`config.mk`:
```
export PLATFORM = asap7
export DESIGN_NAME = pattern_gen_param_flat
export DESIGN_NICKNAME = d
export VERILOG_FILES = /design/src/rtl/pattern_gen_param_if.sv /design/src/rtl/pattern_gen_param.sv /design/src/flat_wrapper.sv
export SDC_FILE = /design/constraint.sdc
export NUM_CORES = 1
export LEC_CHECK = 0
export BUFFER_PORTS_ARGS = -buffer_cell BUFx2_ASAP7_75t_R
export CAP_MARGIN = 20
export CORE_ASPECT_RATIO = 0.8
export CORE_UTILIZATION = 32
export CORNER = TC
export DETAILED_ROUTE_END_ITERATION = 10
export PLACE_DENSITY = 0.56
export SYNTH_ARGS = -nofsm -noshare
export SYNTH_HDL_FRONTEND = slang
export SYNTH_SLANG_ARGS = --single-unit
```
`constraint.sdc`:
```
# times in ps, capacitances in fF
create_clock -name clock -period 1270 [get_ports clock]
set_input_delay 63.5 -clock clock [delete_from_list [all_inputs] [get_ports clock]]
set_output_delay 63.5 -clock clock [all_outputs]
set_load 5 [all_outputs]
```
`src/rtl/pattern_gen_param_if.sv`:
```
// Test-pattern bus: frame control into the generator and the sync/pixel stream it drives.
// The generator takes the master side; a sink or controller takes the slave side.
interface pattern_gen_param_if #(
    parameter int unsigned DW = 8
);
    logic          start;
    logic          cont;
    logic [1:0]    mode;
    logic [DW-1:0] level;
    logic          h_sync;
    logic          v_sync;
    logic          d_en;
    logic [DW-1:0] data;
    logic          busy;

    modport master (
        input  start, cont, mode, level,
        output h_sync, v_sync, d_en, data, busy
    );

    modport slave (
        output start, cont, mode, level,
        input  h_sync, v_sync, d_en, data, busy
    );
endinterface

```
`src/rtl/pattern_gen_param.sv`:
```
// Free-running video test-pattern source: a start edge launches whole frames of
// H_BLANK sync cycles plus H_ACTIVE pixels per line, optionally repeating.
module pattern_gen_param #(
    parameter int unsigned H_ACTIVE  = 1920,
    parameter int unsigned V_ACTIVE  = 1080,
    parameter int unsigned H_BLANK   = 4,
    parameter int unsigned DW        = 8,
    parameter int unsigned RAMP_STEP = 7,
    parameter int unsigned RAMP_OFS  = 9,
    parameter int unsigned CHECK     = 64
) (
    input logic                 clock,
    input logic                 n_reset,
    pattern_gen_param_if.master bus
);
    localparam int unsigned XW = (H_ACTIVE > 1) ? $clog2(H_ACTIVE) : 1;
    localparam int unsigned YW = (V_ACTIVE > 1) ? $clog2(V_ACTIVE) : 1;
    localparam int unsigned HW = (H_BLANK > 1) ? $clog2(H_BLANK) : 1;
    localparam int unsigned SW = (RAMP_STEP > 1) ? $clog2(RAMP_STEP) : 1;
    localparam int unsigned CB = $clog2(CHECK);

    localparam logic [XW-1:0] X_LAST    = XW'(H_ACTIVE - 1);
    localparam logic [YW-1:0] Y_LAST    = YW'(V_ACTIVE - 1);
    localparam logic [HW-1:0] HCNT_LAST = HW'(H_BLANK - 1);
    localparam logic [SW-1:0] SUB_LAST  = SW'(RAMP_STEP - 1);

    typedef enum logic [1:0] {StIdle, StHblank, StActive} state_e;

    state_e        state_q, state_d;
    logic [HW-1:0] hcnt_q, hcnt_d;
    logic [XW-1:0] x_q, x_d;
    logic [YW-1:0] y_q, y_d;
    logic [SW-1:0] sub_q, sub_d;
    logic [XW-1:0] seg_q, seg_d;
    logic [1:0]    mode_q, mode_d;
    logic [DW-1:0] level_q, level_d;
    logic          s1_q, s2_q;
    logic          d_en_q, d_en_d;
    logic [DW-1:0] data_q, data_d;

    logic          start_pe;
    logic [31:0]   seg_ext;
    logic [31:0]   chk_ext;
    logic          in_win;
    logic [DW-1:0] ramp;
    logic [DW-1:0] pix;

    assign start_pe = s1_q & ~s2_q;

    always_comb begin
        state_d = state_q;
        hcnt_d  = hcnt_q;
        x_d     = x_q;
        y_d     = y_q;
        sub_d   = sub_q;
        seg_d   = seg_q;
        mode_d  = mode_q;
        level_d = level_q;
        case (state_q)
            StIdle: begin
                if (start_pe) begin
                    state_d = StHblank;
                    hcnt_d  = '0;
                    y_d     = '0;
                    mode_d  = bus.mode;
                    level_d = bus.level;
                end
            end
            StHblank: begin
                if (hcnt_q == HCNT_LAST) begin
                    state_d = StActive;
                    x_d     = '0;
                    sub_d   = '0;
                    seg_d   = '0;
                end else begin
                    hcnt_d = hcnt_q + 1'b1;
                end
            end
            StActive: begin
                if (x_q == X_LAST) begin
                    state_d = StHblank;
                    hcnt_d  = '0;
                    if (y_q == Y_LAST) begin
                        y_d = '0;
                        // cont is sampled only on the last pixel of the frame
                        if (bus.cont) begin
                            mode_d  = bus.mode;
                            level_d = bus.level;
                        end else begin
                            state_d = StIdle;
                        end
                    end else begin
                        y_d = y_q + 1'b1;
                    end
                end else begin
                    x_d = x_q + 1'b1;
                    if (sub_q == SUB_LAST) begin
                        sub_d = '0;
                        seg_d = seg_q + 1'b1;
                    end else begin
                        sub_d = sub_q + 1'b1;
                    end
                end
            end
            default: state_d = StIdle;
        endcase
    end

    // Pixel is computed from next-state counters so d_en and data register together.
    always_comb begin
        seg_ext = 32'(seg_d);
        chk_ext = ((32'(x_d) ^ 32'(y_d)) >> CB) & 32'd1;
        in_win  = (seg_ext >= RAMP_OFS) && (seg_ext < RAMP_OFS + 2 ** DW);
        ramp    = in_win ? DW'(seg_ext - RAMP_OFS) : '0;
        pix     = '0;
        case (mode_d)
            2'd0:    pix = ramp;
            2'd1:    pix = (chk_ext != 32'd0) ? '1 : '0;
            2'd2:    pix = level_d;
            default: pix = in_win ? ~ramp : '0;
        endcase
        d_en_d = (state_d == StActive);
        data_d = d_en_d ? pix : '0;
    end

    always_ff @(posedge clock or negedge n_reset) begin
        if (!n_reset) begin
            state_q <= StIdle;
            hcnt_q  <= '0;
            x_q     <= '0;
            y_q     <= '0;
            sub_q   <= '0;
            seg_q   <= '0;
            mode_q  <= '0;
            level_q <= '0;
            s1_q    <= 1'b0;
            s2_q    <= 1'b0;
            d_en_q  <= 1'b0;
            data_q  <= '0;
        end else begin
            state_q <= state_d;
            hcnt_q  <= hcnt_d;
            x_q     <= x_d;
            y_q     <= y_d;
            sub_q   <= sub_d;
            seg_q   <= seg_d;
            mode_q  <= mode_d;
            level_q <= level_d;
            s1_q    <= bus.start;
            s2_q    <= s1_q;
            d_en_q  <= d_en_d;
            data_q  <= data_d;
        end
    end

    assign bus.h_sync = (state_q == StHblank);
    assign bus.v_sync = (state_q == StHblank) && (y_q == '0);
    assign bus.busy   = (state_q != StIdle);
    assign bus.d_en   = d_en_q;
    assign bus.data   = data_q;
endmodule

```
`src/flat_wrapper.sv`:
```
// flat-port wrapper written by rule: the top's interface ports become plain ports
module pattern_gen_param_flat 
#(
    parameter int unsigned H_ACTIVE  = 1920,
    parameter int unsigned V_ACTIVE  = 1080,
    parameter int unsigned H_BLANK   = 4,
    parameter int unsigned DW        = 8,
    parameter int unsigned RAMP_STEP = 7,
    parameter int unsigned RAMP_OFS  = 9,
    parameter int unsigned CHECK     = 64
)
  (clock, n_reset, bus_start, bus_cont, bus_mode, bus_level, bus_h_sync, bus_v_sync, bus_d_en, bus_data, bus_busy);
  pattern_gen_param_if #(.DW(DW)) bus_i ();
  input logic clock;
  input logic n_reset;
  input wire logic [$bits(bus_i.start)-1:0] bus_start;
  input wire logic [$bits(bus_i.cont)-1:0] bus_cont;
  input wire logic [$bits(bus_i.mode)-1:0] bus_mode;
  input wire logic [$bits(bus_i.level)-1:0] bus_level;
  output wire logic [$bits(bus_i.h_sync)-1:0] bus_h_sync;
  output wire logic [$bits(bus_i.v_sync)-1:0] bus_v_sync;
  output wire logic [$bits(bus_i.d_en)-1:0] bus_d_en;
  output wire logic [$bits(bus_i.data)-1:0] bus_data;
  output wire logic [$bits(bus_i.busy)-1:0] bus_busy;
  assign bus_i.start = bus_start;
  assign bus_i.cont = bus_cont;
  assign bus_i.mode = bus_mode;
  assign bus_i.level = bus_level;
  assign bus_h_sync = bus_i.h_sync;
  assign bus_v_sync = bus_i.v_sync;
  assign bus_d_en = bus_i.d_en;
  assign bus_data = bus_i.data;
  assign bus_busy = bus_i.busy;
  pattern_gen_param #(.H_ACTIVE(H_ACTIVE), .V_ACTIVE(V_ACTIVE), .H_BLANK(H_BLANK), .DW(DW), .RAMP_STEP(RAMP_STEP), .RAMP_OFS(RAMP_OFS), .CHECK(CHECK)) u_core (.clock(clock), .n_reset(n_reset), .bus(bus_i));
endmodule
```
==> Word level (Yosys, flattened, before mapping) <==
Cells that the tools add are included.
{ "op_classes": {"n_addsub": 6, "magnitude_cmp": 2, "n_eq_ne": 14, "n_mux": 40, "bitwise": 4, "n_reduce_logical": 10} }
{ "op_table": {"columns": ["operator", "count"], "rows": [
  ["two-way mux 11 bit", 8],
  ["one-hot mux 11 bit (2 select lines)", 3],
  ["two-way mux 8 bit", 8],
  ["adder 11 x 1 -> 11 bit (second input constant)", 3],
  ["one-hot mux 8 bit (3 select lines)", 1],
  ["== test 11 bit (second input constant)", 2],
  ["two-way mux 2 bit", 11],
  ["one-hot mux 8 bit (2 select lines)", 1],
  ["one-hot mux 2 bit (3 select lines)", 2],
  ["greater-or-equal comparator 11 x 4 -> 1 bit (second input constant)", 1],
  ["logical NOT 11 bit", 1],
  ["less-than comparator 11 x 9 -> 1 bit (second input constant)", 1],
  ["two-way mux 3 bit", 3],
  ["== test 2 bit (second input constant)", 4],
  ["NOT 8 bit", 1],
  ["subtractor 8 x 4 -> 8 bit (second input constant)", 1],
  ["XOR 7 bit", 1],
  ["!= test 2 x 1 -> 1 bit (second input constant)", 3],
  ["one-hot mux 3 bit (2 select lines)", 1],
  ["== test 2 x 1 -> 1 bit (second input constant)", 2],
  ["logical NOT 2 bit", 2],
  ["!= test 2 bit (second input constant)", 2],
  ["one-hot mux 2 bit (2 select lines)", 1],
  ["AND reduction 4 bit", 1],
  ["other kinds (10)", 12]
]} }
{ "word_totals": {"regBits": 61, "output_inout_bits": 12} }

==> Longest topological paths before layout <==
Gate-level depths: netlist of run 1.
{ "depth": {"ltp_word": 11, "depth_mapped": 12, "ltp_nobuf": 10} }

==> Least setup slack after synthesis of run 1 <==
OpenSTA, ideal clock, no wires.
{ "synth_path": {"path_kind": "register to register", "from": "reg u_core.x_q[9]", "to": "reg u_core.data_q[3] (netlist: u_core.bus.data[3])", "arrival_ps": 407.7, "t_required_ps": 1261.3, "slack_ps": 853.6, "stages_incl_launch_ff": 10, "n_path_buf": 1, "period_less_slack_ps": 416.4, "cell_sequence": "DFFASRHQNx1 > INVx1 > AND4x2 > AOI211x1 > AND3x1 > AO221x1 > BUFx6f > OR5x1 > AND3x2 > OA221x2"} }
{ "synth_between": {"elab_chain_cells": 10} }
{ "synth_rtl": {"columns": ["item", "line_no", "source"], "rows": [
  ["from (decl)", "pattern_gen_param.sv:31", "logic [XW-1:0] x_q, x_d;"],
  ["from (signal assigned)", "pattern_gen_param.sv:130", "x_q <= '0;"],
  ["from (signal assigned)", "pattern_gen_param.sv:143", "x_q <= x_d;"],
  ["== test 11 bit (*)", "pattern_gen_param.sv:80", "if (x_q == X_LAST) begin"],
  ["two-way mux 11 bit", "pattern_gen_param.sv:80", null],
  ["one-hot mux 11 bit (2 select lines)", "pattern_gen_param.sv:59", "case (state_q)"],
  ["greater-or-equal comparator 11 x 4 -> 1 bit or less-than comparator 11 x 9 -> 1 bit (tied branches)", "pattern_gen_param.sv:113", "in_win = (seg_ext >= RAMP_OFS) && (seg_ext < RAMP_OFS + 2 ** DW);"],
  ["logical AND 1 bit", "pattern_gen_param.sv:113", null],
  ["two-way mux 8 bit", "pattern_gen_param.sv:114", "ramp = in_win ? DW'(seg_ext - RAMP_OFS) : '0;"],
  ["NOT 8 bit", "pattern_gen_param.sv:120", "default: pix = in_win ? ~ramp : '0;"],
  ["two-way mux 8 bit", "pattern_gen_param.sv:120", null],
  ["one-hot mux 8 bit (3 select lines)", "pattern_gen_param.sv:116", "case (mode_d)"],
  ["two-way mux 8 bit (*)", "pattern_gen_param.sv:123", "data_d = d_en_d ? pix : '0;"],
  ["net u_core.data_d[3]", "pattern_gen_param.sv:39", "logic [DW-1:0] data_q, data_d;"],
  ["to (signal assigned)", "pattern_gen_param.sv:152", "data_q <= data_d;"],
  ["to (decl)", "pattern_gen_param.sv:39", null]
]} }
Mark *: on every way through the listed nets, which the timed path passes. The rest lies on a longest branch.
A chain may end at the register's enable or synchronous reset.

==> Final worst setup path of run 1 <==
{ "layout_path": {"from": "reg u_core.x_q[4]", "to": "reg u_core.data_q[3] (netlist: u_core.bus.data[3])"} }
{ "layout_between": {"elab_chain_cells": 10} }
{ "layout_rtl": {"columns": ["item", "line_no"], "rows": [
  ["== test 11 bit", "pattern_gen_param.sv:80"],
  ["two-way mux 11 bit", "pattern_gen_param.sv:80"],
  ["one-hot mux 11 bit (2 select lines)", "pattern_gen_param.sv:59"],
  ["greater-or-equal comparator 11 x 4 -> 1 bit or less-than comparator 11 x 9 -> 1 bit (tied branches)", "pattern_gen_param.sv:113"],
  ["logical AND 1 bit", "pattern_gen_param.sv:113"],
  ["two-way mux 8 bit", "pattern_gen_param.sv:114"],
  ["NOT 8 bit", "pattern_gen_param.sv:120"],
  ["two-way mux 8 bit", "pattern_gen_param.sv:120"],
  ["one-hot mux 8 bit (3 select lines)", "pattern_gen_param.sv:116"],
  ["two-way mux 8 bit (*)", "pattern_gen_param.sv:123"],
  ["net u_core.data_d[3]", "pattern_gen_param.sv:39"]
]} }
Marked as above.

==> impl_metrics.ini, run 1 <==
[status]
status = finished, final reports clean

[worst_setup_path]
crit_arrival_ps = 551
crit_path_end_kind = flop
path_class = reg -> reg
worstPathRequired_ps = 1327
startpoint_type = flop
path_max_fanout = 12

[grt]
grt.total_usage_pct = 6.203
overflow = 0
grt_pass1_vias = 3725
grt_first_pass_wirelength_mm = 1.854
grt_max_degree = 61

[clocking]
cts-root-buf = BUFx4
path_clk_slew_ps = 20
cts_tree = built
cts_buffers = 9
htree_levels = 3
clk_latency_ps = 63
ctsLongestPathBuffers = 2
cts_resized = 0
cts_hold_buf = 1
cts.sinks = 60
cts_post_setup_buffers_inserted = 0

[die]
start_util_pct = 32.42
die_x_microns = 17
core_sq_um = 177.7
rows = 44
ios = 26
dieArea_sq_um = 238.0
die_h_microns = 14

[synth]
synth.most_common_cell = DFFASRHQNx1
synthTopCellsByCount = DFFASRHQNx1 (60), INVx1 (46), AO21x1 (44), NOR2x1 (28), OR3x1 (24)
ys_top_cells_by_area = DFFASRHQNx1 (39%), AO21x1 (6.7%), NOR2x1 (4.3%)
synthAdderAreaFrac_pct = 0
yosysWarnings = 1
seq_area_frac_synth_pct = 39.48
ys.flop_type = DFFASRHQNx1
yosysTopAreaCell = DFFASRHQNx1
async_flop_share_pct = 100.0
syn_area_sq_um = 57.61
synthCells = 416
synth_top_area_share_pct = 39.48
synthXorXnorAreaFrac_pct = 2.784
ys_ff_latch = 60
syn_area_per_cell_sq_um = 0.1385
synth_comb_area_leader = compound AO/OA/AOI/OAI gates
synth_compound_area_share_pct = 25.41
ys_types = 44
synth-simple-area-share_pct = 25.08

[place]
place_inst = 566
placed_area_sq_um = 62.75
place_congestion = 0.5445
numPortBuffers = 25
hpwl_microns = 855.2

[sta]
slew_headroom_pct = 42.36
worst_pin_slew_ps = 184.5
fin_crit_sh_pct = 38.85
setup_tns_ps = 0
max_clock_freq_ghz = 2.027
whs_ps = 17.25
slew_violations = 0
rsz0062_at_grt = no
timing.final.crit_period_ps = 493.4
finClkSkew_ps = 3.957
finalHoldViolations = 0
finalSetupViolCount = 0

[power_and_ir_drop]
sw_frac_of_total_pct = 39.93
seqPwrFrac_pct = 32.4
ir_drop_uv = 732.8
combPwrFrac_pct = 44.6
power_density_mw_per_mm2 = 3166
pwr-share-clk_pct = 22.9
p_int_w = 0.0001231
power_leakage_nw = 47.28
p_sw_w = 0.00008186

[final_layout]
drive_gt1_share_pct = 26.06
nNetsFinal = 504
utilization_pct = 36.44
fin_cells = 583
syn_to_final_growth_pct = 12.40
final_area_sq_um = 64.75
nFillCells = 865
antenna_cells = 0

[drt]
drt-vias-per-instance = 7.237
routedWlPerCell_microns = 1.990
totalWireLength_mm = 1.160
vias = 4219
ant_nets = 0
dr.pass1.iters = 3
drc = 0
drt_iter0_markers = 121

[flow_run]
cap_violations = 0

[hold_path]
hp-class = in -> reg
critical path, cell delays in order, from the launching register on:
cell	delay (ps)
DFFASRHQNx1	75
OR4x1	47
NOR2x1	52
AOI211x1	73
AND3x1	43
AO221x1	51
OR5x1	69
AND3x2	35
OA221x2	38
cells by family after synthesis:
logic type,count (synthesis)
AND/OR/NAND/NOR,150
AO/OA/AOI/OAI,123
other,1
XOR/XNOR,10
flip-flops,60
buffers and inverters,72
layout by cell type, fill, tap and decap left out, types with 8 or more instances in the layout:
cell type / netlist / final
DFFASRHQNx1: 60 / 60
TIEHIx1: 1 / 60
INVx1: 46 / 46
AO21x1: 44 / 44
NOR2x1: 28 / 28
BUFx2: 17 / 27
OR3x1: 24 / 24
NAND2x1: 20 / 20
OA21x2: 18 / 18
AND3x1: 14 / 14
OR2x2: 13 / 13
AND2x2: 13 / 13
OA211x2: 11 / 11
OAI21x1: 10 / 10
BUFx4: 0 / 9
AOI21x1: 8 / 8
OR5x1: 8 / 8
registers in the layout, indices dropped and copies added (netlist names):
name             count
u_core.bus.d_en      1
u_core.s1_q          1
u_core.state_q       1
u_core.seg_q        11
u_core.y_q          11
u_core.bus.data      8
u_core.mode_q        2
u_core.x_q          11
u_core.sub_q         3
u_core.level_q       8
u_core.s2_q          1
u_core.hcnt_q        2
power by group through the flow:
stage / clock [W] / sequential (W) / combinational, W
floorplan: 0 / 0.0000646 / 0.0000828
global placement: 0 / 0.0000675 / 0.0000904
detailed placement: 0 / 0.0000676 / 0.0000912
CTS: 0.0000480 / 0.0000665 / 0.0000915
global route: 0.0000499 / 0.0000673 / 0.0000956
finish: 0.0000470 / 0.0000665 / 0.0000915
routing by layer:
metal	GRT usage (%)	wire length (microns)	up-vias
M5	1.785	24	0
M4	2.213	84	22
M6	0	0	0
M1	-	-	1573
M2	15.51	512	2421
M7	0	0	-
M3	11.02	538	203
per-stage QoR:
step                power [W]  setup WS [ps]
floorplan           0.0001474          853.6
global placement    0.0001579          789.9
detailed placement  0.0001589          783.4
CTS                 0.0002061          779.1
global route        0.0002128          760.7
finish              0.0002050          776.6
path summary, 6_finish.rpt:
check                           slack [ps]     startpoint            endpoint  cells after the start
worst max-delay path                   777  u_core.x_q[4]  u_core.bus.data[3]                      8
worst min-delay path                    17      bus_start         u_core.s1_q                      2
worst max register to register         777  u_core.x_q[4]  u_core.bus.data[3]                      8
worst min register to register          49    u_core.s1_q         u_core.s2_q                      1
max in group asynchronous             1181        n_reset      u_core.x_q[10]                      2
min in group asynchronous               44        n_reset    u_core.mode_q[1]                      2
cell type report:
type | count | area (sq um) | share of cell area (%)
Clock buffer | 14 | 1.779 | 2.747
Clock inverter | 2 | 0.1458 | 0.2252
Inverter | 49 | 2.216 | 3.423
Multi-Input combinational cell | 283 | 30.69 | 47.40
Sequential cell | 60 | 22.74 | 35.13
Tap cell | 88 | 2.566 | 3.963
Tie cell | 60 | 2.624 | 4.053
Timing Repair Buffer | 27 | 1.983 | 3.062
Power figures use the tool's default switching activity.
==> inputs of run 2 (changes only) <==
- clock period: 1270 -> 510 ps (I/O delays scaled with it)
==> impl_metrics.ini, run 2 (synthesis gave the netlist of run 1 again) <==
[drt]
drt-vias-per-instance = 7.058
m2_length_microns = 509
wl_m4_microns = 95
totalWireLength_mm = 1.175
vias = 4270
drc = 0
dr_wl_m3_microns = 541
dr.pass1.iters = 4
drt_iter0_markers = 161
ant_nets = 0
routedWlPerCell_microns = 1.942

[die]
dieArea_sq_um = 238.0
die_x_microns = 17
die_h_microns = 14
ios = 26
core_sq_um = 177.7
start_util_pct = 32.42
rows = 44

[clocking]
cts.sinks = 60
cts_tree = built
htree_levels = 3
cts_resized = 0
path_clk_slew_ps = 20
cts-root-buf = BUFx4
ctsLongestPathBuffers = 2
clk_latency_ps = 63
cts_buffers = 9

[sta]
slew_headroom_pct = 62.06
timing.final.crit_period_ps = 455.3
slew_violations = 0
fin_crit_sh_pct = 89.28
finalSetupViolCount = 0
finClkSkew_ps = 4.407
finalHoldViolations = 0
max_clock_freq_ghz = 2.196
setup_tns_ps = 0
worst_pin_slew_ps = 121.4
rsz0062_at_grt = no

[worst_setup_path]
crit_path_end_kind = flop
crit_arrival_ps = 501
startpoint_type = flop
worstPathRequired_ps = 556
path_class = reg -> reg
path_max_fanout = 10

[power_and_ir_drop]
power_density_mw_per_mm2 = 7734
power_leakage_nw = 49.62
total_power_w = 0.0005140
ir_drop_uv = 1683

[place]
hpwl_microns = 885.5
numPortBuffers = 25
place_congestion = 0.5559

[grt]
grt_first_pass_wirelength_mm = 1.930
grt_max_degree = 41
grt.total_usage_pct = 6.369
grt_pass1_vias = 3842
overflow = 0

[final_layout]
reg.largest.list = u_core.seg_q x11, u_core.x_q x11, u_core.y_q x11
antenna_cells = 0
drive_gt1_share_pct = 29.21
nNetsFinal = 526
nFillCells = 888
final_cell_mix = DFFASRHQNx1 (60), TIEHIx1 (60), INVx1 (46)
syn_to_final_growth_pct = 15.36

[hold_path]
hp-class = in -> async

[status]
status = finished, final reports clean

[flow_run]
cap_violations = 0
## run 2: cell types whose count changed in the layout (fill, tap and decap cells not counted), sizes merged
cell / delta
BUF: +22
## run 2: layout make-up
type	instances	area (sq um)	share of cell area (%)
Multi-Input combinational cell	283	30.69	46.18
Sequential cell	60	22.74	34.23
Timing Repair Buffer	49	3.689	5.551
Tie cell	60	2.624	3.949
Tap cell	88	2.566	3.861
Inverter	49	2.216	3.335
Clock buffer	14	1.779	2.677
Clock inverter	2	0.1458	0.2194
## run 2: repair_timing
item                                    4_1_cts  5_1_grt
setup buffers                                 0        0
endpoints found under the hold margin        30        2
endpoints found under the setup margin        0        0
hold buffers                                 14        2
## run 2: stage by stage
step           util [%]  hold WS (ps)  cells  area [sq um]  worst slack (ps)
5_1_grt           37.40        0.2541    605         66.46             39.28
4_1_cts           37.32       0.09067    603         66.31             58.81
6_report          37.40         1.986    605         66.46             54.70
3_3_place_gp      35.66         31.17    573         63.36             69.16
2_1_floorplan         -         4.337    475         60.19             93.61
3_5_place_dp      35.66         31.01    573         63.36             59.48
## run 2: routing by layer
metal	vias up	GRT usage, %	part of all wire, %
M7	-	0	0
M6	0	0	0
M5	0	1.681	2.3
M4	27	2.064	8.1
M3	216	11.66	46
M2	2410	15.83	43
M1	1617	-	-
## run 2: path summary, 6_finish.rpt
kind | startpoint | endpoint | slack, ps | cells past startpoint
setup / recovery | u_core.state_q[0] | u_core.bus.data[4] | 55 | 9
hold / removal | n_reset | u_core.mode_q[0] | 2 | 3
setup reg to reg | u_core.state_q[0] | u_core.bus.data[4] | 55 | 9
hold reg to reg | u_core.s1_q | u_core.s2_q | 54 | 1
max in group asynchronous | n_reset | u_core.x_q[4] | 465 | 3
min in group clock | bus_level[1] | u_core.level_q[1] | 3 | 3
## run 2: worst max-delay path, cell delays in order (launching register included)
cell	delay, ps
DFFASRHQNx1	98
INVx3	27
OR3x1	42
AOI211x1	57
AND3x1	42
AOI21x1	17
INVx1	27
OR5x1	40
AND3x2	46
OA222x2	38
## run 2: power breakdown
group	switching (W)	internal (W)	leakage [nW]	total (W)
logic	0.000129	0.000102	37.9	0.000232
registers	0.0000236	0.000142	9.23	0.000166
clock network	0.0000510	0.0000659	2.46	0.000117
==> inputs of run 3 (changes only) <==
- ABC_AREA: not set -> 1
- CORE_UTILIZATION: 32 -> 50
- PLACE_DENSITY: 0.56 -> 0.76
==> impl_metrics.ini, run 3 <==
[status]
status = finished with violations
violations = negative hold slack

[die]
start_util_pct = 51.42
core_sq_um = 107.6
die_x_microns = 13.76
ios = 26
rows = 34
dieArea_sq_um = 156.9
die_h_microns = 11.41

[sta]
slew_violations = 0
whs_ps = -4.856
worst_pin_slew_ps = 207.9
finalSetupViolCount = 0
setup_tns_ps = 0
fin_crit_sh_pct = 88.79
max_clock_freq_ghz = 2.208
rsz0062_at_grt = no
timing.final.crit_period_ps = 452.8
finClkSkew_ps = 4.920
finalHoldViolations = 2
slew_headroom_pct = 35.03

[clocking]
htree_levels = 3
cts_resized = 0
cts_post_setup_buffers_inserted = 0
cts-root-buf = BUFx4
cts_hold_buf = 13
cts_buffers = 9
path_clk_slew_ps = 24
cts.sinks = 60
ctsLongestPathBuffers = 2
clk_latency_ps = 63
cts_tree = built

[grt]
grt_max_degree = 61
grt_first_pass_wirelength_mm = 1.689
overflow = 0
grt.total_usage_pct = 8.124
grt_pass1_vias = 3567

[worst_setup_path]
worstRegToRegCells = 13
worstPathRequired_ps = 555
startpoint_type = flop
slowest_stage = DFFASRHQNx1
cp.buffers_inverters = 1
r2r_slack_ps = 57
path_max_fanout = 8
critPathTopFamily = simple AND/OR/NAND/NOR gates
r2r-end = u_core.bus.data[3]
max_stage_delay_ps = 79
crit_arrival_ps = 498
path_class = reg -> reg
r2r-start = u_core.x_q[0]
crit_path_end_kind = flop
cp_cell_sequence = NOR2x2 > NAND2x1 > NOR2x1 > NAND2x1 > INVx1 > OR3x1 > OR3x1 > AND2x2 > NOR2x1 > OAI21x1 > NOR3x2 > AOI21x1 > AOI21x1

[final_layout]
multi_input_area_sq_um = 28.46
utilization_pct = 60.12
syn_to_final_growth_pct = 16.92
nFillCells = 563
layout_commonest_cell = INVx1
nNetsFinal = 545
drive_gt1_share_pct = 22.01
antenna_cells = 0
reg.largest.list = u_core.seg_q x11, u_core.x_q x11, u_core.y_q x11
seq_area_sq_um = 22.74
final_area_sq_um = 64.68
final_cell_mix = INVx1 (70), DFFASRHQNx1 (60), TIEHIx1 (60)

[synth]
ys_top_cells_by_area = DFFASRHQNx1 (41%), NAND2x1 (9.0%), NOR2x1 (7.1%)
yosysWarnings = 1
synth_compound_area_share_pct = 19.19
synth.most_common_cell = INVx1
synthXorXnorAreaFrac_pct = 2.319
ys.flop_type = DFFASRHQNx1
synthCells = 420
async_flop_share_pct = 100.0
synth_comb_area_leader = simple AND/OR/NAND/NOR gates
synth-simple-area-share_pct = 29.94
synth_top_area_share_pct = 41.12
synthTopCellsByCount = INVx1 (70), DFFASRHQNx1 (60), NAND2x1 (57), NOR2x1 (45), AO21x1 (29)
ys_types = 32
ys_ff_latch = 60
syn_area_sq_um = 55.32
yosysTopAreaCell = DFFASRHQNx1
seq_area_frac_synth_pct = 41.12
synthAdderAreaFrac_pct = 0
syn_area_per_cell_sq_um = 0.1317

[power_and_ir_drop]
p_int_w = 0.0002621
combPwrFrac_pct = 46.7
p_sw_w = 0.0002202
seqPwrFrac_pct = 31.3
ir_drop_uv = 1988
sw_frac_of_total_pct = 45.66
power_leakage_nw = 46.35
pwr-share-clk_pct = 22.0
power_density_mw_per_mm2 = 7459

[place]
placed_area_sq_um = 61.63
place_congestion = 0.5390
hpwl_microns = 759.6
numPortBuffers = 25

[drt]
ant_nets = 0
drt_iter0_markers = 66
totalWireLength_microns = 996
vias = 3905
drt-vias-per-instance = 6.465
drc = 0
dr.pass1.iters = 3
routedWlPerCell_microns = 1.649

[hold_path]
hp-class = in -> async

[flow_run]
cap_violations = 0
==> run 3: changes by cell type after synthesis, sizes merged, moves of 7 or more <==
cell   previous run  this run
NAND2            21        59
INV              49        76
NOR2             28        49
AOI21             8        27
OR3              24         5
BUF              23         6
AO21             44        29
OR2              13         1
OA211            11         1
NAND3             2        10
OA21             18        10
OR5               8         0
AND2             14        21
OAI21            10        17
==> run 3: how the worst max path moves through the flow <==
stage	startpoint	end	slack, ps	cells after the start
floorplan	u_core.x_q[0]	u_core.bus.data[3]	80	14
global placement	u_core.x_q[0]	u_core.bus.data[3]	69	13
detailed placement	u_core.x_q[0]	u_core.bus.data[2]	58	13
CTS	u_core.x_q[0]	u_core.bus.data[1]	60	13
global route	u_core.x_q[0]	u_core.bus.data[0]	40	13
finish	u_core.x_q[0]	u_core.bus.data[3]	57	13
==> run 3: worst reg2reg max path, stage by stage (launching register included) <==
cell,delay (ps)
DFFASRHQNx1,79
NOR2x2,29
NAND2x1,26
NOR2x1,32
NAND2x1,43
INVx1,22
OR3x1,43
OR3x1,32
AND2x2,22
NOR2x1,13
OAI21x1,27
NOR3x2,36
AOI21x1,18
AOI21x1,14
==> run 3: logic make-up (layout without fill, tap and decap cells) <==
family          count (synthesis)  in the layout
compound gates                 98             98
xor+xnor                        8              8
buf+inv                        82            139
flops                          60             60
other cells                     1             60
simple gates                  171            171
==> run 3: area by class of cell <==
type                       count  area share [%]
inverter                      76           5.365
clock inverter                 6           1.172
tie                           60           4.058
sequential                    60           35.17
timing repair buffer          47           5.433
tap                           68           3.066
clock buffer                  10           1.736
multi-input combinational    277           44.00
==> run 3: power groups by stage <==
stage	clock network (W)	registers, W	logic, W
final	0.000106	0.000151	0.000226
after global routing	0.000112	0.000152	0.000236
after CTS	0.000107	0.000151	0.000225
after detailed placement	0	0.000154	0.000223
after global placement	0	0.000154	0.000221
after floorplan	0	0.000152	0.000192
==> run 3: per-layer routing <==
metal | vias up | GRT usage (%) | routed length [microns]
M7 | - | 0 | 0
M6 | 0 | 0 | 0
M5 | 0 | 2.008 | 24
M4 | 31 | 2.364 | 91
M3 | 188 | 15.26 | 480
M2 | 2175 | 20.29 | 399
M1 | 1511 | - | -
==> run 3: per-stage QoR <==
| step | power (W) | instances | setup slack [ps] | hold WS, ps |
|---|---|---|---|---|
| floorplan | 0.0003434 | 479 | 79.91 | 4.337 |
| global placement | 0.0003747 | 572 | 69.36 | 31.02 |
| detailed placement | 0.0003767 | 572 | 58.00 | 31.12 |
| CTS | 0.0004832 | 601 | 59.83 | 0.4602 |
| global route | 0.0005007 | 604 | 40.34 | 0.4225 |
| finish | 0.0004824 | 604 | 57.18 | -4.856 |
